==> src/rtl/isa_pkg.sv <==
// isa_pkg: shared definitions for the 16-bit custom-ISA CPU.
//   - Opcode constants used by the sequencer and the ALU.
//   - Sequencer state encoding (exposed on the sequencer's dbg_state port).
//   - Instruction field bit positions.
//   - op_writes_rf(): true for opcodes that write the register file.
package isa_pkg;

    localparam logic [3:0] OP_NOP  = 4'h0;
    localparam logic [3:0] OP_LD   = 4'h1;
    localparam logic [3:0] OP_JMP  = 4'hE;
    localparam logic [3:0] OP_HALT = 4'hF;

    localparam int INSTR_W   = 16;
    localparam int FIELD_W   = 4;
    localparam int IMM_W     = 8;
    localparam int OPC_LSB   = 12;
    localparam int LD_RD_LSB = 8;
    localparam int RD_LSB    = 4;
    localparam int RS_LSB    = 0;
    localparam int IMM_LSB   = 0;

    typedef enum logic [2:0] {
        S_IDLE   = 3'd0,
        S_FETCH  = 3'd1,
        S_DECODE = 3'd2,
        S_EXEC   = 3'd3,
        S_WB     = 3'd4,
        S_HALT   = 3'd5
    } state_t;

    // LD and the ALU range 0x2..0xD write back; NOP, JMP and HALT do not.
    function automatic logic op_writes_rf(input logic [3:0] op);
        return (op != OP_NOP) && (op != OP_JMP) && (op != OP_HALT);
    endfunction

endpackage

==> src/rtl/instr_fields.sv <==
// instr_fields: combinational field extraction from the instruction register.
// Ports:
//   i_instr  in  16  captured instruction word
//   o_opcode out 4   instr[15:12]
//   o_rd     out 4   instr[11:8] for LD, instr[7:4] for every other opcode
//   o_rs     out 4   instr[3:0]
//   o_imm    out 8   instr[7:0]
module instr_fields
    import isa_pkg::*;
(
    input  logic [INSTR_W-1:0] i_instr,
    output logic [FIELD_W-1:0] o_opcode,
    output logic [FIELD_W-1:0] o_rd,
    output logic [FIELD_W-1:0] o_rs,
    output logic [IMM_W-1:0]   o_imm
);

    logic [FIELD_W-1:0] w_opcode;

    assign w_opcode = i_instr[OPC_LSB +: FIELD_W];
    assign o_opcode = w_opcode;
    // LD uses the low byte as its immediate, so its destination moves up a nibble.
    assign o_rd     = (w_opcode == OP_LD) ? i_instr[LD_RD_LSB +: FIELD_W]
                                          : i_instr[RD_LSB +: FIELD_W];
    assign o_rs     = i_instr[RS_LSB +: FIELD_W];
    assign o_imm    = i_instr[IMM_LSB +: IMM_W];

endmodule

==> src/rtl/cpu_sequencer.sv <==
// cpu_sequencer: multi-cycle FETCH/DECODE/EXEC/WB sequencer for the 16-bit CPU.
// Ports:
//   clk, rst            clock, synchronous active-high reset
//   run, step           free-run level / single-step pulse (start from IDLE)
//   imem_rd, imem_addr  fetch request (held until imem_valid), address = pc
//   imem_valid, imem_data  instruction return
//   rf_rd_addr, rf_rs_addr, rf_rd_data, rf_rs_data  register file reads
//   alu_op, alu_a, alu_b, alu_y  combinational ALU interface
//   rf_wr_en, rf_wr_addr, rf_wr_data  one-cycle write-back strobe
//   pc, busy, halted    status
//   dbg_state           current FSM state (isa_pkg::state_t encoding)
// Handshake: a fetch completes on the first clock edge in FETCH where
// imem_rd and imem_valid are both high; imem_valid in any other state is ignored.
module cpu_sequencer
    import isa_pkg::*;
#(
    parameter int PC_W   = 8,
    parameter int DATA_W = 8
) (
    input  logic              clk,
    input  logic              rst,
    input  logic              run,
    input  logic              step,
    output logic              imem_rd,
    output logic [PC_W-1:0]   imem_addr,
    input  logic              imem_valid,
    input  logic [15:0]       imem_data,
    output logic [3:0]        rf_rd_addr,
    output logic [3:0]        rf_rs_addr,
    input  logic [DATA_W-1:0] rf_rd_data,
    input  logic [DATA_W-1:0] rf_rs_data,
    output logic [3:0]        alu_op,
    output logic [DATA_W-1:0] alu_a,
    output logic [DATA_W-1:0] alu_b,
    input  logic [DATA_W-1:0] alu_y,
    output logic              rf_wr_en,
    output logic [3:0]        rf_wr_addr,
    output logic [DATA_W-1:0] rf_wr_data,
    output logic [PC_W-1:0]   pc,
    output logic              busy,
    output logic              halted,
    output logic [2:0]        dbg_state
);

    state_t              r_state;
    logic [PC_W-1:0]     r_pc;
    logic [15:0]         r_ir;
    logic                r_imem_rd;
    logic                r_wr_en;
    logic [3:0]          r_wr_addr;
    logic [DATA_W-1:0]   r_wr_data;
    logic                r_busy;
    logic                r_halted;

    logic [3:0]          w_opcode;
    logic [3:0]          w_rd;
    logic [3:0]          w_rs;
    logic [7:0]          w_imm;

    instr_fields u_fields (
        .i_instr  (r_ir),
        .o_opcode (w_opcode),
        .o_rd     (w_rd),
        .o_rs     (w_rs),
        .o_imm    (w_imm)
    );

    always_ff @(posedge clk) begin
        if (rst) begin
            r_state   <= S_IDLE;
            r_pc      <= '0;
            r_ir      <= '0;
            r_imem_rd <= 1'b0;
            r_wr_en   <= 1'b0;
            r_wr_addr <= '0;
            r_wr_data <= '0;
            r_busy    <= 1'b0;
            r_halted  <= 1'b0;
        end else begin
            // Write strobe is only ever set on the EXEC->WB edge, so it lasts one cycle.
            r_wr_en <= 1'b0;
            case (r_state)
                S_IDLE: begin
                    if (run || step) begin
                        r_state   <= S_FETCH;
                        r_imem_rd <= 1'b1;
                        r_busy    <= 1'b1;
                    end
                end
                S_FETCH: begin
                    if (imem_valid) begin
                        r_ir      <= imem_data;
                        r_imem_rd <= 1'b0;
                        r_state   <= S_DECODE;
                    end
                end
                S_DECODE: begin
                    // Register addresses come straight off r_ir; reads settle this cycle.
                    r_state <= S_EXEC;
                end
                S_EXEC: begin
                    if (w_opcode == OP_HALT) begin
                        r_state  <= S_HALT;
                        r_busy   <= 1'b0;
                        r_halted <= 1'b1;
                    end else begin
                        r_state <= S_WB;
                        if (op_writes_rf(w_opcode)) begin
                            r_wr_en   <= 1'b1;
                            r_wr_addr <= w_rd;
                            r_wr_data <= (w_opcode == OP_LD) ? DATA_W'(w_imm) : alu_y;
                        end
                    end
                end
                S_WB: begin
                    r_pc <= (w_opcode == OP_JMP) ? PC_W'(w_imm) : r_pc + PC_W'(1);
                    if (run) begin
                        r_state   <= S_FETCH;
                        r_imem_rd <= 1'b1;
                    end else begin
                        r_state <= S_IDLE;
                        r_busy  <= 1'b0;
                    end
                end
                S_HALT: begin
                    r_state <= S_HALT;
                end
                default: begin
                    r_state   <= S_IDLE;
                    r_imem_rd <= 1'b0;
                    r_busy    <= 1'b0;
                    r_halted  <= 1'b0;
                end
            endcase
        end
    end

    assign imem_rd    = r_imem_rd;
    assign imem_addr  = r_pc;
    assign pc         = r_pc;
    assign rf_rd_addr = w_rd;
    assign rf_rs_addr = w_rs;
    assign alu_op     = w_opcode;
    assign alu_a      = rf_rd_data;
    assign alu_b      = rf_rs_data;
    assign rf_wr_en   = r_wr_en;
    assign rf_wr_addr = r_wr_addr;
    assign rf_wr_data = r_wr_data;
    assign busy       = r_busy;
    assign halted     = r_halted;
    assign dbg_state  = r_state;

endmodule

==> config.mk <==
export PLATFORM = ihp-sg13g2
export DESIGN_NAME = cpu_sequencer
export DESIGN_NICKNAME = d
export VERILOG_FILES = /design/src/rtl/isa_pkg.sv /design/src/rtl/instr_fields.sv /design/src/rtl/cpu_sequencer.sv
export SDC_FILE = /design/constraint.sdc
export NUM_CORES = 1
export LEC_CHECK = 0
export BUFFER_PORTS_ARGS = -buffer_cell sg13g2_buf_2
export CAP_MARGIN = 20
export CORE_UTILIZATION = 30
export DETAILED_ROUTE_END_ITERATION = 7
export SLEW_MARGIN = 20
export SYNTH_ARGS = -nofsm -noshare
export SYNTH_HDL_FRONTEND = slang
export SYNTH_SLANG_ARGS = --single-unit
==> constraint.sdc <==
create_clock -name clk -period 1.4 [get_ports clk]
set_clock_uncertainty 0.15 [all_clocks]
set_input_delay 0.28 -clock clk [delete_from_list [all_inputs] [get_ports clk]]
set_output_delay 0.28 -clock clk [all_outputs]
set_load 0.01 [all_outputs]
---- Yosys cells after proc, flatten, opt, wreduce, memory -nomap -nowiden ----
Index checks and enable logic that the tools add are counted.
storage, ports and cells
  flip-flop bits (word level) ............. 43
  input bits .............................. 45
  output and inout bits ................... 63
  word-level logic and storage cells ...... 63
operators by class
  $add $sub $neg .......................... 1
  equal/unequal tests ..................... 15
  muxes and demuxes ....................... 18
  bitwise operators ....................... 5
  reduce and logical (&&, ||, !) cells .... 15
operator list
  cell                 count
  $pmux 3 s6           1
  $mux 8               2
  $ne 2x2->1 const B   5
  $mux 1               9
  $reduce_or 3->1      3
  $add 8x1->8 const B  1
  $eq 4x4->1 const B   2
  $ne 4x4->1 const B   2
  $pmux 1 s4           2
  $reduce_and 4->1     2
  $eq 3x2->1 const B   2
  $eq 3x3->1 const B   2
  $mux 3               2
  $reduce_and 2->1     3
  $not 1->1            5
  $reduce_or 5->1      1
  $eq 4x1->1 const B   1
  $mux 4               1
  $reduce_bool 4->1    1
  $eq 3x1->1 const B   1
  $logic_not 3->1      1
  $reduce_and 3->1     1
  $logic_and 1x1->1    2
  $pmux 1 s2           1
  $logic_or 1x1->1     1

---- Logic depth before layout (Yosys ltp) ----
Gate-level depths: netlist of run 1.
  depth after elaboration ................. 4
  depth in mapped cells ................... 7
  depth with buffers taken out ............ 4

---- By module ----
Synthesis of run 1 repeated with hierarchy kept, for this count alone.
unflattened totals
  cell total of the unflattened synthesis .. 321
  area, all modules ....................... 4,782.5 um^2
by module, submodules not included
  module         times used  cells an instance  area each (um^2)  sequential area each (um^2)
  cpu_sequencer  1           299                4,564.8           2,106.5
  instr_fields   1           22                 217.7             0.0

---- Worst setup path after synthesis of run 1 ----
No wires, ideal clock.
  path kind ............................... register -> output
  from .................................... register r_ir[15]
  to ...................................... output port rf_rd_addr[0]
  arrival ................................. 0.785 ns
  data required time ...................... 0.970 ns
  setup slack ............................. 0.185 ns
  stages on the path, launching flop included .. 5
  path buffers ............................ 1
  path through ............................ dfrbpq_1 > nor3_2 > buf_1 > a21oi_1 > or2_1
on the way
  cells in the longest elaborated chain, start to end .. 2
RTL lines
  item                      RTL line             text
  start: declaration        cpu_sequencer.sv:47  logic [15:0] r_ir;
  start signal: assignment  cpu_sequencer.sv:92  r_ir <= imem_data;
  $eq 4x1->1                instr_fields.sv:23   assign o_rd = (w_opcode == OP_LD) ? i_instr[LD_RD_LSB +: FIELD_W]
  $mux 4                    instr_fields.sv:23
  end: declaration          cpu_sequencer.sv:28  output logic [3:0] rf_rd_addr,
Every way passes these cells.

---- Worst setup path after layout of run 1 ----
  from .................................... register r_ir[13]
  to ...................................... output port rf_rd_addr[2]
The elaborated chain is that of the path after synthesis.

==> run metrics, run 1 <==
Final Cycle Share 108%; Final ANT Viol Nets 0; Hold EP r_ir[0]; unique cell type count in the Yosys netlist 31; Final Slew Violations 0; HP Class input pin to register; drt wl/cell 24.0 um; root buffer cell buf_4; Die Width 161 um; share of layout cells above drive strength 1 26.6%; Mapped Cells 328; CP Class register to output pin; Worst EP required slightly below 1 ns; Initial DRT Pass Iterations 4; TritonCTS clock tree built; PwrDens ~430 mW/mm^2; Core Util, Final 39.5%; WHS 0.0603 ns; Worst setup SP type register; critical path buffer and inverter count 3; Reg2Reg Depth 12; FP Rows 32; Clk Latency, worst-skew pair between 0.2 and 0.25 ns; final setup violation count 4; crit-path max cell delay 0.20 ns; Metal2 GRT Util 14.8%; Layout area overhead 26.4%; crit-path cells nor3_2 -> buf_2 -> buf_2 -> and3_1 -> or2_1 -> buf_2; critical path capture point type output pin; Seq/Total Area, Yosys around 44%; CP delay by family, top simple AND/OR/NAND/NOR gates; P_leak 591 nW; Worst Slack Setup Final -0.105 ns; Die Ht 161 um; max-cap violation count 0; r2r endpoint rf_wr_addr[1]; most used routing layer Metal2; Design Power roughly 2.6 mW; Layout Nets 512; max-fanout violation count 0; Buffers on Ports 75; most frequent cells after synthesis 43 x buf_1, 43 x dfrbpq_1, 42 x a21oi_1; tap cells 0; clk slew on worst S/H paths 0.05 ns; Vias ~2500; syn avg cell area 14.4 um^2; n_diodes 0; Max Clk Rate about 0.66 GHz; io pins 108; Placed Cells 429; final critical path time including I/O delays and setup 1.51 ns; hpwl dp 8.82 mm; hold_buf cts 0; drt first-iter violations 169; die area 0.0258 mm^2; most used flip-flop cell after synthesis dfrbpq_1; ranking of synthesized cells by area dfrbpq_1 44%, a21oi_1 8.0%, buf_1 6.6%, nand2_1 5.4%, and3_1 4.0%; final hold violations 0; clock sink count 43; status finished, violations left; GP Congestion about 0.5; Worst path most repeated cell buf_2; maximum fanout along the worst path 4; YS warnings 1; GRT Residual Overflow 0; Via density 5.41; synthesized flop and latch total 43; Max-slew headroom between 80% and 90%; antenna violations before repair 0; DRC violations left 0; largest net degree at the start of global routing 9; Slowest-stage cell, CP dfrbpq_2; failing checks negative setup slack; GRT Total Usage 5.93%; Starting Density 31.3%; Clock Path Buffers 2; GR Metal3 Demand/Resource under 10%; reg2reg setup slack -0.02 ns; top cell type's share of synthesized area 44.5%; CTS Buf Count 9; final non-filler cell total 470; GRT Metal4 Usage 0%; vias in the first global route 2608; peak supply drop 14.4 mV; synthesized area approximately 0.0047 mm^2; Slew @ Worst Pin 0.274 ns; RR Startpoint r_ir[13]; routed wire length 11.3 mm; min-delay src imem_data[0]; RSZ-0062 raised after global routing true; first-pass GRT wire length 17.4 mm; CP Data Arrival Time 1.08 ns; core area 0.0152 mm^2; hold path depth 3; H-tree levels 3; area leader, netlist dfrbpq_1
[worst min-delay path, cell delays in order]
cell and delay (ns):
buf_2 0.06, nand2_1 0.03, a21oi_1 0.05
[metrics by stage]
step                area, um^2  setup WS, ns  setup TNS [ns]
floorplan                 5040         0.185               0
detailed placement        5580        0.0633               0
global route              5990        -0.197          -0.668
global placement          5580        0.0964               0
finish                    5990        -0.105          -0.229
CTS                       5880       -0.0315         -0.0852
[area by class of cell]
cell class                      count  area (um^2)
Fill cell                        1008         9170
Sequential cell                    43         2110
Multi-Input combinational cell    210         2080
Timing Repair Buffer              141         1220
Tie cell                           43          312
Clock buffer                        9          131
Inverter                           19          103
Clock inverter                      5         27.2
[kinds of logic (layout without fill, tap and decap cells)]
family                 after synthesis  in the layout  synth area share, %
flip-flops                          43             43                 44.5
XOR/XNOR                             1              1                0.306
buffers and inverters               74            174                 12.0
other                                1             43                0.153
multiplexers                         2              2                0.766
AND/OR/NAND/NOR                    132            132                 27.2
AO/OA/AOI/OAI                       75             75                 15.1
[state kept, by name, summed over array words and instances (netlist names)]
register / flops
busy: 1
dbg_state: 3
halted: 1
imem_addr: 8
imem_rd: 1
r_ir: 16
rf_wr_addr: 4
rf_wr_data: 8
rf_wr_en: 1
[cell usage in the layout (no fill, tap or decap), types with 5 or more instances in the layout]
cell type  count
buf_2         89
buf_1         49
tiehi         43
dfrbpq_1      39
a21oi_1       38
nand2_1       35
inv_1         24
o21ai_1       19
nor2_1        18
nor3_1        18
and3_1        14
nor3_2        12
buf_4         11
a22oi_1       10
nand3_1        8
or2_1          5
nor2b_1        5
[power breakdown]
group          internal [mW]  switching (mW)  total, mW
logic                  0.120           0.167      0.287
clock network          0.247           0.296      0.543
registers               1.71          0.0247       1.74
[timing repair]
action / 4_1_cts / 5_1_grt
pin swaps: 7 / 7
setup endpoints to repair: 4 / 17
resized for setup: 13 / 5
setup buffers: 14 / 14
[layer usage]
layer,vias up,wire [um]
Metal1,1358,-
Metal2,1142,5930
Metal3,41,5150
Metal4,0,224
Metal5,-,0
[how the worst max path moves through the flow]
| stage | from | to | slack [ns] | cells past startpoint |
|---|---|---|---|---|
| floorplan | r_ir[15] | rf_rd_addr[0] | 0.19 | 4 |
| global route | r_ir[13] | rf_rd_addr[2] | -0.20 | 6 |
| finish | r_ir[13] | rf_rd_addr[2] | -0.11 | 6 |
| CTS | r_ir[14] | rf_rd_addr[1] | -0.03 | 5 |
| detailed placement | r_ir[14] | imem_addr[6] | 0.06 | 6 |
| global placement | r_ir[13] | imem_addr[2] | 0.1 | 6 |
No activity file was read; power rests on OpenSTA's default activity.
==> inputs of run 2 (changes only) <==
ABC_AREA = 1   (was default)
PLACE_DENSITY = 0.6   (was default)
==> run 2 against run 1 <==
The run still ends with negative setup slack unresolved. Global-route usage shrank 0.44 points. Core utilization shrank 1.5 points. Flip-flop and latch count is the same. Critical path type unchanged. Sequential power grew 5%. Critical endpoint is now rf_rd_addr[0]. Design area shrank 12%. Via count shrank 16%. Worst setup slack gained 0.085 ns. Synthesized cell count shrank 8.2%. Wire length shrank 17%.
==> run metrics, run 2 <==
Die Width 154 um; CP Data Arrival Time 0.99 ns; Max Clk Rate 0.704 GHz; unique cell type count in the Yosys netlist 21; PwrDens ~520 mW/mm^2; antenna violations before repair 0; dpl ws 0.133 ns; Buffers on Ports 75; clk slew on worst S/H paths 0.05 ns; Worst EP required roughly 0.97 ns; peak supply drop 7.71 mV; Internal 2.19 mW; clock sink count 43; Reg2Reg Depth 10; max reg flops 16; final hold violations 0; most frequent cells after synthesis 47 x o21ai_1, 43 x dfrbpq_1, 41 x a21oi_1; tap cells 0; Via density 5.10; Final Cycle Share 101%; critical path buffer and inverter count 2; RR Startpoint r_ir[14]; routed wire length 9.36 mm; WL Metal3 roughly 4.0 mm; share of layout cells above drive strength 1 27.2%; Worst setup SP type register; synthesized flop and latch total 43; register area 0.00211 mm^2; FP Rows 31; Mapped Cells 301; Slowest-stage cell, CP dfrbpq_2; top cell type's share of synthesized area 49.7%; Final ANT Viol Nets 0; r2r endpoint imem_addr[6]; synthesized area approximately 0.0042 mm^2; DRC violations left 0; Starting Density a little under a third; WL Metal4 approximately 190 um; reg2reg setup slack 0.08 ns; Layout area overhead 24.7%; routed length on Metal2 5.13 mm; Slew @ Worst Pin 0.200 ns; first-pass GRT wire length around 14 mm; failing checks negative setup slack; Worst path most repeated cell buf_2; CP delay by family, top buffers and inverters; drt wl/cell 22.3 um; critical path capture point type output pin; number of fill cells 953; Initial DRT Pass Iterations 5; Final Slew Violations 0; GRT Residual Overflow 0; Multi-input gate area 0.00151 mm^2; status finished, violations left; maximum fanout along the worst path 7; final setup violation count 3; CTS Buf Count 9; vias in the first global route 2222; Comb power frac 14.0%; Seq/Total Area, Yosys 49.7%; crit-path cells nor2_2 -> nand3_1 -> buf_2 -> o21ai_1 -> buf_2; Core Util, Final 38.0%; hold path depth 2; die area around 0.024 mm^2; most frequent cells in the layout 83 x buf_2, 47 x o21ai_1, 43 x inv_1, 43 x tiehi; final critical path time including I/O delays and setup 1.42 ns; GRT Total Usage 5.49%; n_diodes 0; syn avg cell area 14.1 um^2; hpwl dp 7.59 mm; Sw Ratio between 20% and 30%; clock share of power 19.9%; ranking of synthesized cells by area dfrbpq_1 50%, o21ai_1 10%, a21oi_1 8.8%, buf_1 6.3%, nand2_1 5.8%; Max-slew headroom 92.0%; TritonCTS clock tree built; CP Class register to output pin; core area approximately 0.014 mm^2; Layout Nets approximately 460; commonest non-fill, non-tap cell in the layout buf_2; RSZ-0062 raised after global routing true; root buffer cell buf_4; area leader, netlist dfrbpq_1; io pins 108; max layer used Metal4; max-fanout violation count 0; Largest Register r_ir; Clock Path Buffers 2; H-tree levels 3; most used flip-flop cell after synthesis dfrbpq_1; YS warnings 1; Hold EP imem_addr[5]; crit-path max cell delay 0.19 ns; most numerous cell in the Yosys netlist o21ai_1; Worst Slack Setup Final -0.0205 ns; HP Class input pin to register; GP Congestion 0.496; drt first-iter violations slightly above 90; P_leak between 500 and 600 nW; sequential fraction of design power 66.1%; largest net degree at the start of global routing 9; min-delay src rst; Clk Latency, worst-skew pair 0.24 ns; Vias 2137; Die Ht 154 um; hold_buf cts 0; max-cap violation count 0; switching power approximately 560 uW
## run 2: changes by cell type after synthesis, sizes merged, moves of 5 or more
cell / delta
a22oi: -10
and3: -15
buf: -9
inv: +23
nor3: -24
o21ai: +28
or2: -5
## run 2: repair_timing
item                       CTS  global route
setup endpoints to repair    4             9
setup buffers                5             5
pin swaps                    4             7
gates resized for setup      5             6
## run 2: routing by layer
layer	vias up	global-route usage (%)
Metal5	-	0
Metal4	0	0
Metal3	25	8.27
Metal2	939	14.4
Metal1	1173	-
## run 2: cells by family (layout without fill, tap and decap cells)
family                 after synthesis  count (layout)  synth area share (%)
DFF                                 43              43                  49.7
buffers and inverters               88             164                  14.8
and+or+nand+nor                     78              78                  15.5
AOI/OAI and AO/OA                   91              91                  19.9
other                                1              43                 0.171
## run 2: power by group through the flow
stage | clock network (mW) | registers [mW] | logic (mW)
floorplan | 0 | 1.84 | 0.246
global placement | 0 | 1.84 | 0.368
detailed placement | 0 | 1.84 | 0.371
CTS | 0.573 | 1.82 | 0.383
global route | 0.618 | 1.83 | 0.441
finish | 0.548 | 1.82 | 0.384
## run 2: cell type report
class,instances,area share (%)
Sequential cell,43,40.0
Clock inverter,5,0.515
Timing Repair Buffer,108,18.0
Multi-Input combinational cell,169,28.6
Clock buffer,9,2.47
Tie cell,43,5.91
Inverter,42,4.47
## run 2: worst max path at each step
stage            startpoint            end  slack [ns]  cells past startpoint
6_report           r_ir[15]  rf_rd_addr[0]       -0.02                      5
5_1_grt            r_ir[15]  rf_rd_addr[1]       -0.15                      5
4_1_cts            r_ir[14]  rf_rd_addr[2]       -0.06                      5
3_5_place_dp       r_ir[14]   imem_addr[2]        0.13                      5
3_3_place_gp       r_ir[14]   imem_addr[4]        0.18                      5
2_1_floorplan  dbg_state[0]  rf_wr_addr[0]        0.31                      7
## run 2: through the flow
step	hold WS (ns)	area, um^2	std cells	total power [mW]	TNS, ns
4_1_cts	0.0439	5230	414	2.78	-0.155
5_1_grt	0.0354	5280	419	2.89	-0.586
2_1_floorplan	0.121	4540	343	2.09	0
3_3_place_gp	0.127	5020	395	2.21	0
3_5_place_dp	0.131	5020	395	2.21	0
6_report	0.0534	5280	419	2.75	-0.0438
==> inputs of run 3 (changes only) <==
PLACE_DENSITY = default   (was 0.6)
==> run 3 against run 2 <==
The run still ends with negative setup slack unresolved. Sequential power hardly changed. Die area did not move. Core utilization is 0.54 points higher. Design area grew 1.4%. Global-route usage is 0.063 points higher. Count of clock-buffer cells in the layout stayed put. Critical endpoint is now rf_rd_addr[3]. First-iteration DRC count is 17% lower. Total power is 0.34% higher. Sequential share of layout area decreased by 0.56 points.
==> run metrics, run 3 (synthesized netlist as in run 2, its figures left out) <==
status finished, violations left; failing checks negative setup slack; Max-slew headroom 92.6%; FP Rows 31; critical path buffer and inverter count 3; Die Ht 154 um; max reg flops 16; tap cells 0; DRC violations left 0; io pins 108; sequential fraction of design power around two thirds; P_leak approximately 550 nW; RR Startpoint r_ir[15]; Initial DRT Pass Iterations 4; Worst setup SP type register; Slowest-stage cell, CP dfrbpq_2; maximum fanout along the worst path 3; Reg2Reg Depth 11; clk slew on worst S/H paths 0.04 ns; HP Class input pin to register; Clk Latency, worst-skew pair 0.23 ns; routed length on Metal2 5.36 mm; crit-path cells nor2_2 -> nand3_1 -> buf_4 -> buf_8 -> o21ai_1 -> buf_2; Sw Ratio just over 20%; final setup violation count 3; CP delay by family, top buffers and inverters; WL Metal4 between 300 and 400 um; PwrDens 515 mW/mm^2; antenna violations before repair 0; share of layout cells above drive strength 1 roughly 26%; Worst EP required 0.97 ns; switching power 558 uW; reg2reg setup slack 0.05 ns; Vias ~2200; TritonCTS clock tree built; most frequent cells in the layout 80 x buf_2, 47 x o21ai_1, 43 x inv_1, 43 x tiehi, 41 x a21oi_1; GRT Total Usage 5.55%; CP Class register to output pin; WHS ~0.072 ns; Starting Density 30.5%; CTS Buf Count 9; die area between 0.02 and 0.025 mm^2; RSZ-0062 raised after global routing true; core area 0.0139 mm^2; worst setup path endpoint rf_rd_addr[3]; final hold violations 0; Slew @ Worst Pin 0.186 ns; clock sink count 43; Clock Path Buffers 2; Max Clk Rate 0.698 GHz; WL Metal3 3.92 mm; Largest Register r_ir; critical path capture point type output pin; largest net degree at the start of global routing 9; Buffers on Ports 75; CP Data Arrival Time 1.00 ns; routed wire length 9.62 mm; H-tree levels 3; clock share of power 19.3%; vias in the first global route roughly 2100; crit-path max cell delay 0.19 ns; max-fanout violation count 0; WP depth 6; drt wl/cell 22.4 um; Worst Slack Setup Final -0.0326 ns; Core Util, Final approximately two fifths; Layout Nets ~470; dpl ws 0.0721 ns; first-pass GRT wire length 14.6 mm; hpwl dp 7.77 mm; crit path from r_ir[15]; max-cap violation count 0; drt first-iter violations just under 80; peak supply drop approximately 4.7 mV; r2r endpoint rf_wr_addr[3]; Final Cycle Share 102%; Via density roughly 5.1; GP Congestion 0.512; Final ANT Viol Nets 0; Comb power frac 14.8%; Design Power around 2.8 mW; final critical path time including I/O delays and setup 1.43 ns; Internal 2.20 mW; GRT Residual Overflow 0; Layout area overhead 26.4%; root buffer cell buf_4; commonest non-fill, non-tap cell in the layout buf_2; Die Width around 150 um; Final Slew Violations 0; n_diodes 0
run 3: layout make-up:
class	instances	area, um^2
clock buffers	9	131
repair buffers	119	1040
flip-flops and latches	43	2110
tie cells	43	312
multi-input cells	169	1500
inverters	42	236
clock inverters	5	27.2
fillers	925	8540
run 3: layer usage:
layer / GRT usage (%) / share of wire (%)
Metal2: 14.9 / 56
Metal3: 8.09 / 41
Metal4: 0.0966 / 3.5
Metal5: 0 / 0
run 3: power groups by stage:
stage,clock network [mW],logic (mW),registers (mW)
after detailed placement,0,0.372,1.84
after CTS,0.560,0.397,1.82
final,0.533,0.410,1.82
after floorplan,0,0.246,1.84
after global routing,0.610,0.465,1.82
after global placement,0,0.368,1.84
run 3: worst min-delay path by stage:
stage,to,slack (ns),cells past startpoint,startpoint
after floorplan,r_ir[10],0.12,2,r_ir[10]
after global placement,rf_wr_addr[2],0.13,2,rf_wr_addr[2]
after detailed placement,rf_wr_addr[2],0.13,2,rf_wr_addr[2]
after CTS,imem_addr[5],0.06,2,rst
after global routing,imem_addr[2],0.05,2,rst
final,imem_addr[5],0.07,2,rst
run 3: through the flow:
step	instance area, um^2	cells	setup TNS, ns
after floorplan	4540	343	0
after global placement	5010	395	0
after detailed placement	5010	395	0
after CTS	5270	422	-0.235
after global routing	5360	430	-0.526
final	5360	430	-0.0499
run 3: timing repair:
action	in CTS	in global routing
pin swaps	6	7
hold buffers	0	0
gates resized for setup	6	4
setup endpoints to repair	4	12
setup buffers	13	9
